--- config.mk ---
export PLATFORM = asap7
export DESIGN_NAME = decimal_key_encoder
export DESIGN_NICKNAME = d
export VERILOG_FILES = /design/src/rtl/decimal_key_pkg.sv /design/src/rtl/decimal_key_sync.sv /design/src/rtl/decimal_key_encoder.sv
export SDC_FILE = /design/constraint.sdc
export NUM_CORES = 1
export LEC_CHECK = 0
export BUFFER_PORTS_ARGS = -buffer_cell BUFx2_ASAP7_75t_R
export CAP_MARGIN = 40
export CORE_MARGIN = 1
export CORE_UTILIZATION = 35
export CORNER = BC
export CTS_CLUSTER_DIAMETER = 50
export DETAILED_ROUTE_END_ITERATION = 16
export SLEW_MARGIN = 20
export SYNTH_ARGS = -nofsm -noshare
export SYNTH_HDL_FRONTEND = slang
export SYNTH_SLANG_ARGS = --single-unit
--- constraint.sdc ---
# times in ps, capacitances in fF
create_clock -name i_clk -period 350 [get_ports i_clk]
set_clock_uncertainty 15 [all_clocks]
set_input_delay 0 -clock i_clk [delete_from_list [all_inputs] [get_ports i_clk]]
set_output_delay 0 -clock i_clk [all_outputs]
set_load 5 [all_outputs]
--- src/rtl/decimal_key_pkg.sv ---
// Shared types and helpers for the decimal key encoder: FSM states and
// the highest-digit priority encoder used on the synchronized key lines.
package decimal_key_pkg;

  localparam int NUM_KEYS = 10;
  localparam int BCD_W    = 4;

  typedef enum logic [1:0] {
    IDLE,
    DEBOUNCE,
    PRESENT,
    RELEASE
  } state_t;

  // Later (higher) digits overwrite earlier ones, so the highest pressed digit wins.
  function automatic logic [BCD_W-1:0] prio_enc10(input logic [NUM_KEYS-1:0] pressed);
    logic [BCD_W-1:0] code;
    code = '0;
    for (int k = 0; k < NUM_KEYS; k++) begin
      if (pressed[k]) code = BCD_W'(k);
    end
    return code;
  endfunction

  function automatic logic multi_press(input logic [NUM_KEYS-1:0] pressed);
    int n;
    n = 0;
    for (int k = 0; k < NUM_KEYS; k++) begin
      if (pressed[k]) n++;
    end
    return (n > 1);
  endfunction

endpackage

--- src/rtl/decimal_key_sync.sv ---
// Multi-flop synchronizer for the asynchronous active-low key lines.
// Resets to all ones so every key reads as released after reset.
module decimal_key_sync
  import decimal_key_pkg::*;
#(
  parameter int SYNC_STAGES = 2
) (
  input  logic                i_clk,
  input  logic                i_rst_n,
  input  logic [NUM_KEYS-1:0] i_n_key,
  output logic [NUM_KEYS-1:0] o_key_s
);

  logic [NUM_KEYS-1:0] sync_q [SYNC_STAGES];

  always_ff @(posedge i_clk) begin
    if (!i_rst_n) begin
      for (int i = 0; i < SYNC_STAGES; i++) begin
        sync_q[i] <= '1;
      end
    end else begin
      sync_q[0] <= i_n_key;
      for (int i = 1; i < SYNC_STAGES; i++) begin
        sync_q[i] <= sync_q[i-1];
      end
    end
  end

  assign o_key_s = sync_q[SYNC_STAGES-1];

endmodule

--- src/rtl/decimal_key_encoder.sv ---
// Debounced 10-key to BCD encoder: one code per press, highest digit wins,
// offered downstream over a valid/ready handshake.
module decimal_key_encoder
  import decimal_key_pkg::*;
#(
  parameter int SYNC_STAGES     = 2,
  parameter int DEBOUNCE_CYCLES = 4
) (
  input  logic                i_clk,
  input  logic                i_rst_n,
  input  logic [NUM_KEYS-1:0] i_n_key,
  input  logic                i_en,
  input  logic                i_ready,
  output logic                o_a,
  output logic                o_b,
  output logic                o_c,
  output logic                o_d,
  output logic                o_multi,
  output logic                o_valid,
  output logic                o_busy
);

  localparam int                CNT_W    = $clog2(DEBOUNCE_CYCLES + 1);
  localparam logic [CNT_W-1:0]  CNT_LAST = CNT_W'(DEBOUNCE_CYCLES - 1);

  logic [NUM_KEYS-1:0] key_s;
  logic [NUM_KEYS-1:0] pressed;
  logic                any_pressed;
  logic [BCD_W-1:0]    code;

  state_t              state, state_nxt;
  logic [CNT_W-1:0]    cnt, cnt_nxt;
  logic [BCD_W-1:0]    cand, cand_nxt;
  logic [BCD_W-1:0]    bcd;
  logic                capture;
  logic                valid_nxt;

  decimal_key_sync #(
    .SYNC_STAGES(SYNC_STAGES)
  ) u_sync (
    .i_clk   (i_clk),
    .i_rst_n (i_rst_n),
    .i_n_key (i_n_key),
    .o_key_s (key_s)
  );

  assign pressed     = ~key_s;
  assign any_pressed = |pressed;
  assign code        = prio_enc10(pressed);

  always_comb begin
    state_nxt = state;
    cnt_nxt   = cnt;
    cand_nxt  = cand;
    capture   = 1'b0;
    valid_nxt = o_valid;
    case (state)
      IDLE: begin
        if (any_pressed && i_en) begin
          cand_nxt  = code;
          cnt_nxt   = '0;
          state_nxt = DEBOUNCE;
        end
      end
      DEBOUNCE: begin
        // Any change of the winning digit restarts the press from IDLE.
        if (!i_en || !any_pressed || (code != cand)) begin
          state_nxt = IDLE;
        end else if (cnt == CNT_LAST) begin
          capture   = 1'b1;
          valid_nxt = 1'b1;
          state_nxt = PRESENT;
        end else begin
          cnt_nxt = cnt + 1'b1;
        end
      end
      PRESENT: begin
        if (o_valid && i_ready) begin
          valid_nxt = 1'b0;
          cnt_nxt   = '0;
          state_nxt = RELEASE;
        end
      end
      RELEASE: begin
        // Any key still down holds off re-arming, which prevents auto-repeat.
        if (any_pressed) begin
          cnt_nxt = '0;
        end else if (cnt == CNT_LAST) begin
          state_nxt = IDLE;
        end else begin
          cnt_nxt = cnt + 1'b1;
        end
      end
      default: state_nxt = IDLE;
    endcase
  end

  always_ff @(posedge i_clk) begin
    if (!i_rst_n) begin
      state   <= IDLE;
      cnt     <= '0;
      cand    <= '0;
      bcd     <= '0;
      o_multi <= 1'b0;
      o_valid <= 1'b0;
      o_busy  <= 1'b0;
    end else begin
      state   <= state_nxt;
      cnt     <= cnt_nxt;
      cand    <= cand_nxt;
      o_valid <= valid_nxt;
      o_busy  <= (state_nxt != IDLE);
      if (capture) begin
        bcd     <= cand;
        o_multi <= multi_press(pressed);
      end
    end
  end

  assign {o_a, o_b, o_c, o_d} = bcd;

endmodule

==> results.yml, run 1 <==
outcome:
  status: "finished clean"
cts:
  cts_resized: 0
  cts_sinks: 36
  cts_buffer_depth: 2
  cts_inserted_buffers: 5
  root_buffer: "BUFx2"
  cts.clk_slew.worst_paths_ps: 29
  htree_levels: 2
  clock_latency_ps: 40
  cts_tree: "done"
critical_path:
  path_class: "flip-flop to flip-flop"
  ff2ff_path_depth: 8
  cp_num_buf_inv: 0
  crit_chain: "XNOR2x2, XNOR2x2, FAx1, NOR2x1, FAx1, NAND2x1, AO21x1, OA211x2"
  cp.required_ps: 367
  critPathTopFamily: "adder cells"
  worst-path-stages: 8
  startpoint_type: "flip-flop"
  cp-end-kind: "flip-flop"
  crit_fanout: 5
  crit_slowest_cell: "DFFHQNx1"
  critPathArrivalTime_ps: 290
  critPathMaxStageDelay_ps: 52
power:
  powerDensity_nw_per_um2: 12600
  power_mw: 0.406
  p_leak_nw: 20.6
  peakVddDrop_uv: 2720
yosys:
  syn_area_per_cell_um2: 0.133
  synthCells: 185
  ys_warn_count: 1
  synth_area_leader_cell: "DFFHQNx1"
  syn-cell-area_um2: 24.6
  ys_async_sr_fraction_pct: 0
  synth-seq-area-share_pct: 42.7
  synth_top_area_share_pct: 42.7
  yosys_most_used_dff: "DFFHQNx1"
  ys_seq_elements: 36
  synth_cell_types: 31
  ys_top_cells_by_area: "DFFHQNx1 43%, NAND2x1 7.1%, AO21x1 6.0%"
  syn-num-nets: 201
run:
  drv_cap: 0
floorplan:
  die-area_um2: 108
  core-area_um2: 67.4
  rows: 30
  start_util_pct: 36.5
  die_x_um: 10.4
  die_h_um: 10.4
  ios: 21
layout:
  nNetsFinal: 270
  insertedDiodeCount: 0
  drive_gt1_share_pct: 47.5
  n_fill_cell: 332
  regArea_um2: 10.5
  synthToLayoutAreaGrowth_pct: 30.6
  multi_input_area_um2: 12.6
global_route:
  grt_overflow: 0
  grt_pass1_wl_um: 695
  grt_max_degree: 16
  grt_usage_pct: 4.98
  first_global_vias: 1678
sta:
  post-route-period-util_pct: 78.0
  slew_headroom_pct: 72.4
  rsz0062_at_grt: "no"
  slew_violations: 0
  min_period_ps: 273
  setup_viol: 0
  fmax_mhz: 3660
  worst_pin_slew_ps: 88.3
  hold_viol: 0
  tns_ps: 0
min_path:
  hold_depth: 5
  hold_class: "primary input to flip-flop"
placed_design:
  io_buffers: 20
  dp_hpwl_um: 275
  gp_congestion: 0.504
detailed_routing:
  via_per_inst: 5.48
  wl_m3_um: 195
  dr_wl_m4_um: 24
  drt_iter0_drc: 29
  remaining_drc_errors: 0
  wl_m2_um: 168
  route.vias.total: 1727
  dr.pass1.iters: 3
  wire_per_inst_um: 1.29
  postRouteAntennaNets: 0
  routed_wl_um: 405
==> metal layers <==
metal,track usage [%],vias to the layer above,share of wire [%]
M7,0,-,0
M6,0,0,0
M5,2.09,0,3.7
M4,1.71,13,5.9
M3,9.85,58,48
M2,10.7,904,41
M1,-,752,-
==> stage by stage <==
step / hold slack [ps] / cell area [µm²] / worst slack (ps) / utilization, % / std cells
finish: 2.10 / 32.1 / 77.0 / 47.7 / 315
global placement: 1.04 / 27.3 / 78.4 / 40.5 / 259
global route: 1.20 / 32.1 / 70.3 / 47.7 / 315
CTS: 1.24 / 32.1 / 76.8 / 47.7 / 315
floorplan: -10.4 / 24.6 / 82.9 / - / 185
detailed placement: 1.09 / 27.3 / 77.3 / 40.5 / 259
==> placed cells by master, fill, tap and decap left out <==
master	n
FAx1	2
AOI22x1	1
AO21x1	17
NAND2x1	20
OAI21x1	3
DFFHQNx1	36
OR3x1	4
OR3x2	1
AOI211x1	2
INVx5	1
NAND2x2	1
MAJx2	2
OR4x1	3
OR2x2	14
AOI21x1	5
NAND3x1	1
NOR2x1	5
INVx1	23
OR2x4	1
XNOR2x2	4
AND2x2	6
AOI221x1	2
AO221x2	1
BUFx24	2
BUFx2	73
AND4x2	1
AND4x1	1
OA21x2	3
OA211x2	11
AND3x1	8
AO22x1	1
==> cell type report <==
type	instances	share of cell area [%]
clock buffer	7	3.86
clock inverter	1	0.318
inverter	23	3.13
multi-input combinational	120	39.1
sequential	36	32.7
tap	60	5.45
timing repair buffer	68	15.4
==> logic make-up after synthesis <==
| group | after synthesis | synth area share, % |
|---|---|---|
| compound gates | 46 | 21.2 |
| xor+xnor | 4 | 2.61 |
| fa+ha+maj | 4 | 2.73 |
| buf+inv | 29 | 6.23 |
| flops | 36 | 42.7 |
| simple gates | 66 | 24.6 |
==> synth_stat cells (3+ instances only) <==
library cell,instances
OR4x1,3
OA21x2,3
AO21x1,17
XNOR2x2,4
OR3x1,4
NAND2x1,20
AND2x2,6
OR2x2,14
OA211x2,11
OAI21x1,3
AND3x1,8
AOI21x1,5
DFFHQNx1,36
BUFx2,4
INVx1,23
NOR2x1,5
==> final timing paths <==
check                        from                    to  slack [ps]
max reg2reg  u_sync.sync_q[0][12]               o_multi          77
max          u_sync.sync_q[0][12]               o_multi          77
min                       i_rst_n                cnt[0]           2
min reg2reg   u_sync.sync_q[0][4]  u_sync.sync_q[0][14]          14
==> worst reg2reg max path: cells and delay by family, from the launching register on <==
family / cells / stage delay (ps)
DFF: 1 / 52
adders and majority gates: 2 / 82
AOI/OAI and AO/OA: 2 / 30
xor gates and xnor gates: 2 / 53
and+or+nand+nor: 2 / 33
==> registers in the layout (all words and copies together), names as in the netlist <==
name and count:
cand 4, state 2, u_sync.sync_q 20, bcd 4, o_multi 1, o_valid 1, cnt 3, o_busy 1
==> power by group <==
| group | switching, mW | leakage (nW) | internal, mW |
|---|---|---|---|
| clock network | 0.0612 | 1.21 | 0.0979 |
| registers | 0.00714 | 5.32 | 0.162 |
| logic | 0.0356 | 14.0 | 0.0418 |
==> repair_timing <==
item,CTS,global route
hold buffers,48,0
setup buffers,0,0
endpoints found under the hold margin,32,0
Note: power is estimated with default switching activity, not from simulation.
==> run 2: changes to the inputs <==
Clock period 350 ps to 240 ps, I/O delays scaled along.
==> run 2 against run 1 <==
The run now ends with setup timing unresolved. Critical path type unchanged. Worst setup slack got worse by 88 ps. Sequential share of layout area down 1.5 points. Worst hold slack better by 2.1 ps. Core utilization rose by 2.4 points. Final area increased by 4.9%. Critical endpoint unchanged. Clock power rose by 45%. Register-to-register slack got worse by 88 ps.
==> results.yml, run 2 (synthesized netlist as in run 1, its figures left out) <==
cts:
  cts_tree: "done"
  cts_sinks: 36
  root_buffer: "BUFx2"
  cts_inserted_buffers: 5
  clock_latency_ps: 39
  cts.clk_slew.worst_paths_ps: 28
  cts_buffer_depth: 2
  htree_levels: 2
outcome:
  violations: "setup timing"
  status: "finished with violations"
placed_design:
  dp_slack_ps: -18.1
  dp_hpwl_um: 286
  post_dp_cell_area_um2: 28.5
  io_buffers: 20
  gp_congestion: 0.495
power:
  powerDensity_nw_per_um2: 18000
  p_leak_nw: 22.1
  combPwrFrac_pct: 21.4
  clkPwrFrac_pct: 38.0
  seq_power_share_pct: 40.5
  p_int_mw: 0.451
  peakVddDrop_uv: 4160
  swShare_pct: 25.5
  p_switching_mw: 0.154
critical_path:
  crit_chain: "XNOR2x2, XNOR2x2, FAx1, BUFx3, XNOR2x2, OR3x1, AO21x1, AO21x1, OA211x2"
  cp_num_buf_inv: 1
  critPathArrivalTime_ps: 278
  cpMostUsedCell: "XNOR2x2"
  crit_fanout: 2
  rrSetupSlack_ps: -11
  cp-end-kind: "flip-flop"
  critPathTopFamily: "XOR/XNOR gates"
  critPathMaxStageDelay_ps: 44
  startpoint_type: "flip-flop"
  crit_slowest_cell: "DFFHQNx1"
  cp.required_ps: 267
  path_class: "flip-flop to flip-flop"
sta:
  post-route-period-util_pct: 104
  worst_pin_slew_ps: 89.5
  slew_violations: 0
  rsz0062_at_grt: "yes"
  setup_viol: 1
  finalWorstSetupSlack_ps: -10.7
  tns_ps: -10.7
  slew_headroom_pct: 72.0
  hold_viol: 0
  fmax_mhz: 3990
  min_period_ps: 251
layout:
  nNetsFinal: 287
  drive_gt1_share_pct: 50.7
  synthToLayoutAreaGrowth_pct: 37.1
  top_regs: "u_sync.sync_q x20, bcd x4, cand x4"
  fin_area_um2: 33.7
  largest_reg_flops: 20
  final_cell_mix: "74 x BUFx2, 36 x DFFHQNx1, 23 x INVx1, 20 x NAND2x1, 17 x AO21x1"
  n_fill_cell: 350
  top_register: "u_sync.sync_q"
  insertedDiodeCount: 0
  layout_commonest_cell: "BUFx2"
  final_util_pct: 50.0
floorplan:
  core-area_um2: 67.4
  die_h_um: 10.4
  rows: 30
  start_util_pct: 36.5
  ios: 21
  die_x_um: 10.4
  die-area_um2: 108
detailed_routing:
  postRouteAntennaNets: 0
  wire_per_inst_um: 1.28
  via_per_inst: 5.47
  drt_iter0_drc: 42
  routed_wl_um: 426
  remaining_drc_errors: 0
  route.vias.total: 1816
  dr.pass1.iters: 4
global_route:
  first_global_vias: 1764
  grt_pass1_wl_um: 718
  grt_usage_pct: 5.19
  grt_max_degree: 16
  grt_overflow: 0
min_path:
  hold_class: "primary input to flip-flop"
run:
  drv_cap: 0
## run 2: final cells by class
type / count / area (µm²) / area share [%]
Clock buffer: 7 / 1.24 / 3.68
Clock inverter: 1 / 0.102 / 0.303
Inverter: 23 / 1.01 / 2.99
Multi-Input combinational cell: 121 / 12.7 / 37.6
Sequential cell: 36 / 10.5 / 31.2
Tap cell: 60 / 1.75 / 5.19
Timing Repair Buffer: 84 / 6.43 / 19.1
## run 2: routing by layer
| metal | GRT usage (%) | routed length [µm] |
|---|---|---|
| M7 | 0 | 0 |
| M6 | 0 | 0 |
| M5 | 2.44 | 16 |
| M4 | 1.93 | 26 |
| M3 | 10.6 | 211 |
| M2 | 10.3 | 171 |
## run 2: timing repair
item,4_1_cts,5_1_grt
pin swaps,0,4
hold endpoints to repair,32,1
endpoints found under the setup margin,3,7
hold buffers,48,1
gates resized for setup,1,1
gates cloned,0,1
setup buffers,0,2
## run 2: stage by stage
step | hold WS (ps) | power [mW] | std cells
detailed placement | 1.12 | 0.361 | 272
CTS | 0.102 | 0.604 | 328
floorplan | -10.4 | 0.341 | 185
global route | 1.65 | 0.623 | 332
global placement | 1.05 | 0.360 | 272
finish | 4.15 | 0.606 | 332
## run 2: worst paths after layout
check | from | endpoint | cells after the start
worst max register to register | u_sync.sync_q[0][12] | o_multi | 9
worst max-delay path | u_sync.sync_q[0][12] | o_multi | 9
worst min-delay path | i_n_key[6] | u_sync.sync_q[0][6] | 6
worst min register to register | u_sync.sync_q[0][1] | u_sync.sync_q[0][11] | 1
## run 2: tightest hold or removal path: stages
cell	delay, ps
BUFx2	10
BUFx2	12
BUFx2	12
BUFx2	12
OR2x2	14
BUFx2	12
## run 2: power by group through the flow
| stage | sequential [mW] | clock [mW] | combinational, mW |
|---|---|---|---|
| 5_1_grt | 0.247 | 0.242 | 0.135 |
| 3_3_place_gp | 0.254 | 0 | 0.106 |
| 2_1_floorplan | 0.254 | 0 | 0.0871 |
| 4_1_cts | 0.246 | 0.234 | 0.125 |
| 3_5_place_dp | 0.254 | 0 | 0.107 |
| 6_report | 0.246 | 0.230 | 0.130 |
==> run 3: changes to the inputs <==
Settings changed: CTS_BUF_LIST set to BUFx8_ASAP7_75t_R.
==> run 3 against run 2 <==
The run still ends with setup timing unresolved. Final area up 3.8%. Non-clock buffer count grew 22. Combinational power about the same. Global-route usage up 0.35 points. Maximum frequency fell by 0.31%. Wire length grew 2.6%. Core utilization grew 1.9 points. Worst hold slack improved by 0.14 ps. Flip-flop and latch count stayed put. Largest cell class unchanged.
==> results.yml, run 3 (synthesized netlist as in run 1, its figures left out) <==
layout:
  drive_gt1_share_pct: 54.9
  layout_commonest_cell: "BUFx2"
  n_fill_cell: 337
  nNetsFinal: 308
  synthToLayoutAreaGrowth_pct: 42.3
  final_cell_mix: "92 x BUFx2, 36 x DFFHQNx1, 23 x INVx1, 20 x NAND2x1, 17 x AO21x1"
  top_register: "u_sync.sync_q"
  top_regs: "u_sync.sync_q x20, bcd x4, cand x4"
  largest_reg_flops: 20
  insertedDiodeCount: 0
  multi_input_area_um2: 12.6
  regArea_um2: 10.5
outcome:
  violations: "setup timing"
  status: "finished with violations"
sta:
  post-route-period-util_pct: 105
  fmax_mhz: 3980
  min_period_ps: 251
  finalWorstSetupSlack_ps: -11.5
  slew_violations: 0
  hold_viol: 0
  worst_pin_slew_ps: 91.8
  setup_viol: 1
  rsz0062_at_grt: "yes"
  slew_headroom_pct: 71.3
critical_path:
  cpMostUsedCell: "XNOR2x2"
  crit_fanout: 2
  critPathArrivalTime_ps: 272
  startpoint_type: "flip-flop"
  ff2ff_path_depth: 9
  critPathMaxStageDelay_ps: 41
  reg2reg_from: "u_sync.sync_q[0][12]"
  path_class: "flip-flop to flip-flop"
  rrSetupSlack_ps: -11
  cp.required_ps: 261
  cp-end-kind: "flip-flop"
  crit_chain: "XNOR2x2, XNOR2x2, FAx1, BUFx3, XNOR2x2, OR3x1, AO21x1, AO21x1, OA211x2"
  r2r-end: "o_multi"
  crit_slowest_cell: "DFFHQNx1"
cts:
  root_buffer: "BUFx8"
  cts_sinks: 36
  cts_inserted_buffers: 5
  clock_latency_ps: 37
  cts_buffer_depth: 2
  cts.clk_slew.worst_paths_ps: 13
  cts_tree: "done"
  htree_levels: 2
power:
  powerDensity_nw_per_um2: 16500
  p_switching_mw: 0.159
  swShare_pct: 27.6
  seq_power_share_pct: 42.9
  peakVddDrop_uv: 3810
  power_mw: 0.576
  p_int_mw: 0.417
  combPwrFrac_pct: 23.1
  clkPwrFrac_pct: 34.0
  p_leak_nw: 23.7
detailed_routing:
  dr.pass1.iters: 3
  postRouteAntennaNets: 0
  routed_wl_um: 437
  remaining_drc_errors: 0
  wire_per_inst_um: 1.24
  drt_iter0_drc: 26
  route.vias.total: 1895
  via_per_inst: 5.37
min_path:
  hold_depth: 6
  holdPathEnd: "o_valid"
  min_from: "i_ready"
  hold_class: "primary input to flip-flop"
floorplan:
  die-area_um2: 108
  start_util_pct: 36.5
  ios: 21
  die_x_um: 10.4
  rows: 30
  die_h_um: 10.4
  core-area_um2: 67.4
global_route:
  m3_usage_pct: 11.7
  grtUsagem2_pct: 10.9
  grt_usage_pct: 5.53
  grt_pass1_wl_um: 771
  grt_max_degree: 19
  use_m4_pct: 1.71
  first_global_vias: 1896
  grt_overflow: 0
  top_usage_layer: "M3"
run:
  drv_cap: 0
placed_design:
  gp_congestion: 0.495
  dp_slack_ps: -18.1
  io_buffers: 20
  dp_hpwl_um: 286
[run 3: through the flow]
step | setup TNS (ps) | hold WS, ps | cells | utilization (%) | instance area [µm²]
after floorplan | -27.1 | -10.4 | 185 | - | 24.6
after global placement | -14.8 | 1.05 | 272 | 42.3 | 28.5
after detailed placement | -18.1 | 1.12 | 272 | 42.3 | 28.5
after CTS | -11.5 | 3.32 | 352 | 51.8 | 34.9
after global routing | -18.8 | 4.76 | 353 | 51.9 | 35.0
final | -11.5 | 4.29 | 353 | 51.9 | 35.0
[run 3: worst max path at each step]
stage / start / endpoint / cells after the start
after global placement: u_sync.sync_q[0][12] / o_multi / 9
after floorplan: u_sync.sync_q[0][12] / o_multi / 8
after CTS: u_sync.sync_q[0][12] / o_multi / 9
after detailed placement: u_sync.sync_q[0][12] / o_multi / 9
final: u_sync.sync_q[0][12] / o_multi / 9
after global routing: u_sync.sync_q[0][12] / o_multi / 9
[run 3: power groups by stage]
stage,Sequential [mW],Clock [mW],Combinational (mW)
after floorplan,0.254,0,0.0871
after global placement,0.254,0,0.106
after detailed placement,0.254,0,0.107
after CTS,0.248,0.197,0.131
after global routing,0.248,0.205,0.138
final,0.247,0.196,0.133
[run 3: cell type report]
| class | count | share of cell area, % |
|---|---|---|
| Inverter | 23 | 2.88 |
| Multi-Input combinational cell | 120 | 36.0 |
| Clock buffer | 5 | 2.50 |
| Tap cell | 60 | 5.00 |
| Timing Repair Buffer | 106 | 22.8 |
| Sequential cell | 36 | 30.0 |
| Clock inverter | 3 | 0.792 |
[run 3: metal layers]
metal,wire length [µm],up-vias
M1,-,828
M2,173,1004
M3,226,47
M4,21,16
M5,15,0
M6,0,0
M7,0,-
[run 3: repair_timing]
action	CTS	global route
cloned	0	0
setup buffers	0	1
endpoints found under the hold margin	25	0
pin swaps	0	1
hold buffers	72	0
gates resized for setup	0	2
endpoints found under the setup margin	1	5
[run 3: critical path: cells and delay by family, from the launching register on]
kind,cells,cell delay [ps]
AOI/OAI and AO/OA,3,52
DFF,1,41
and+or+nand+nor,1,21
xor gates and xnor gates,3,76
adders and majority gates,1,27
buffers and inverters,1,18
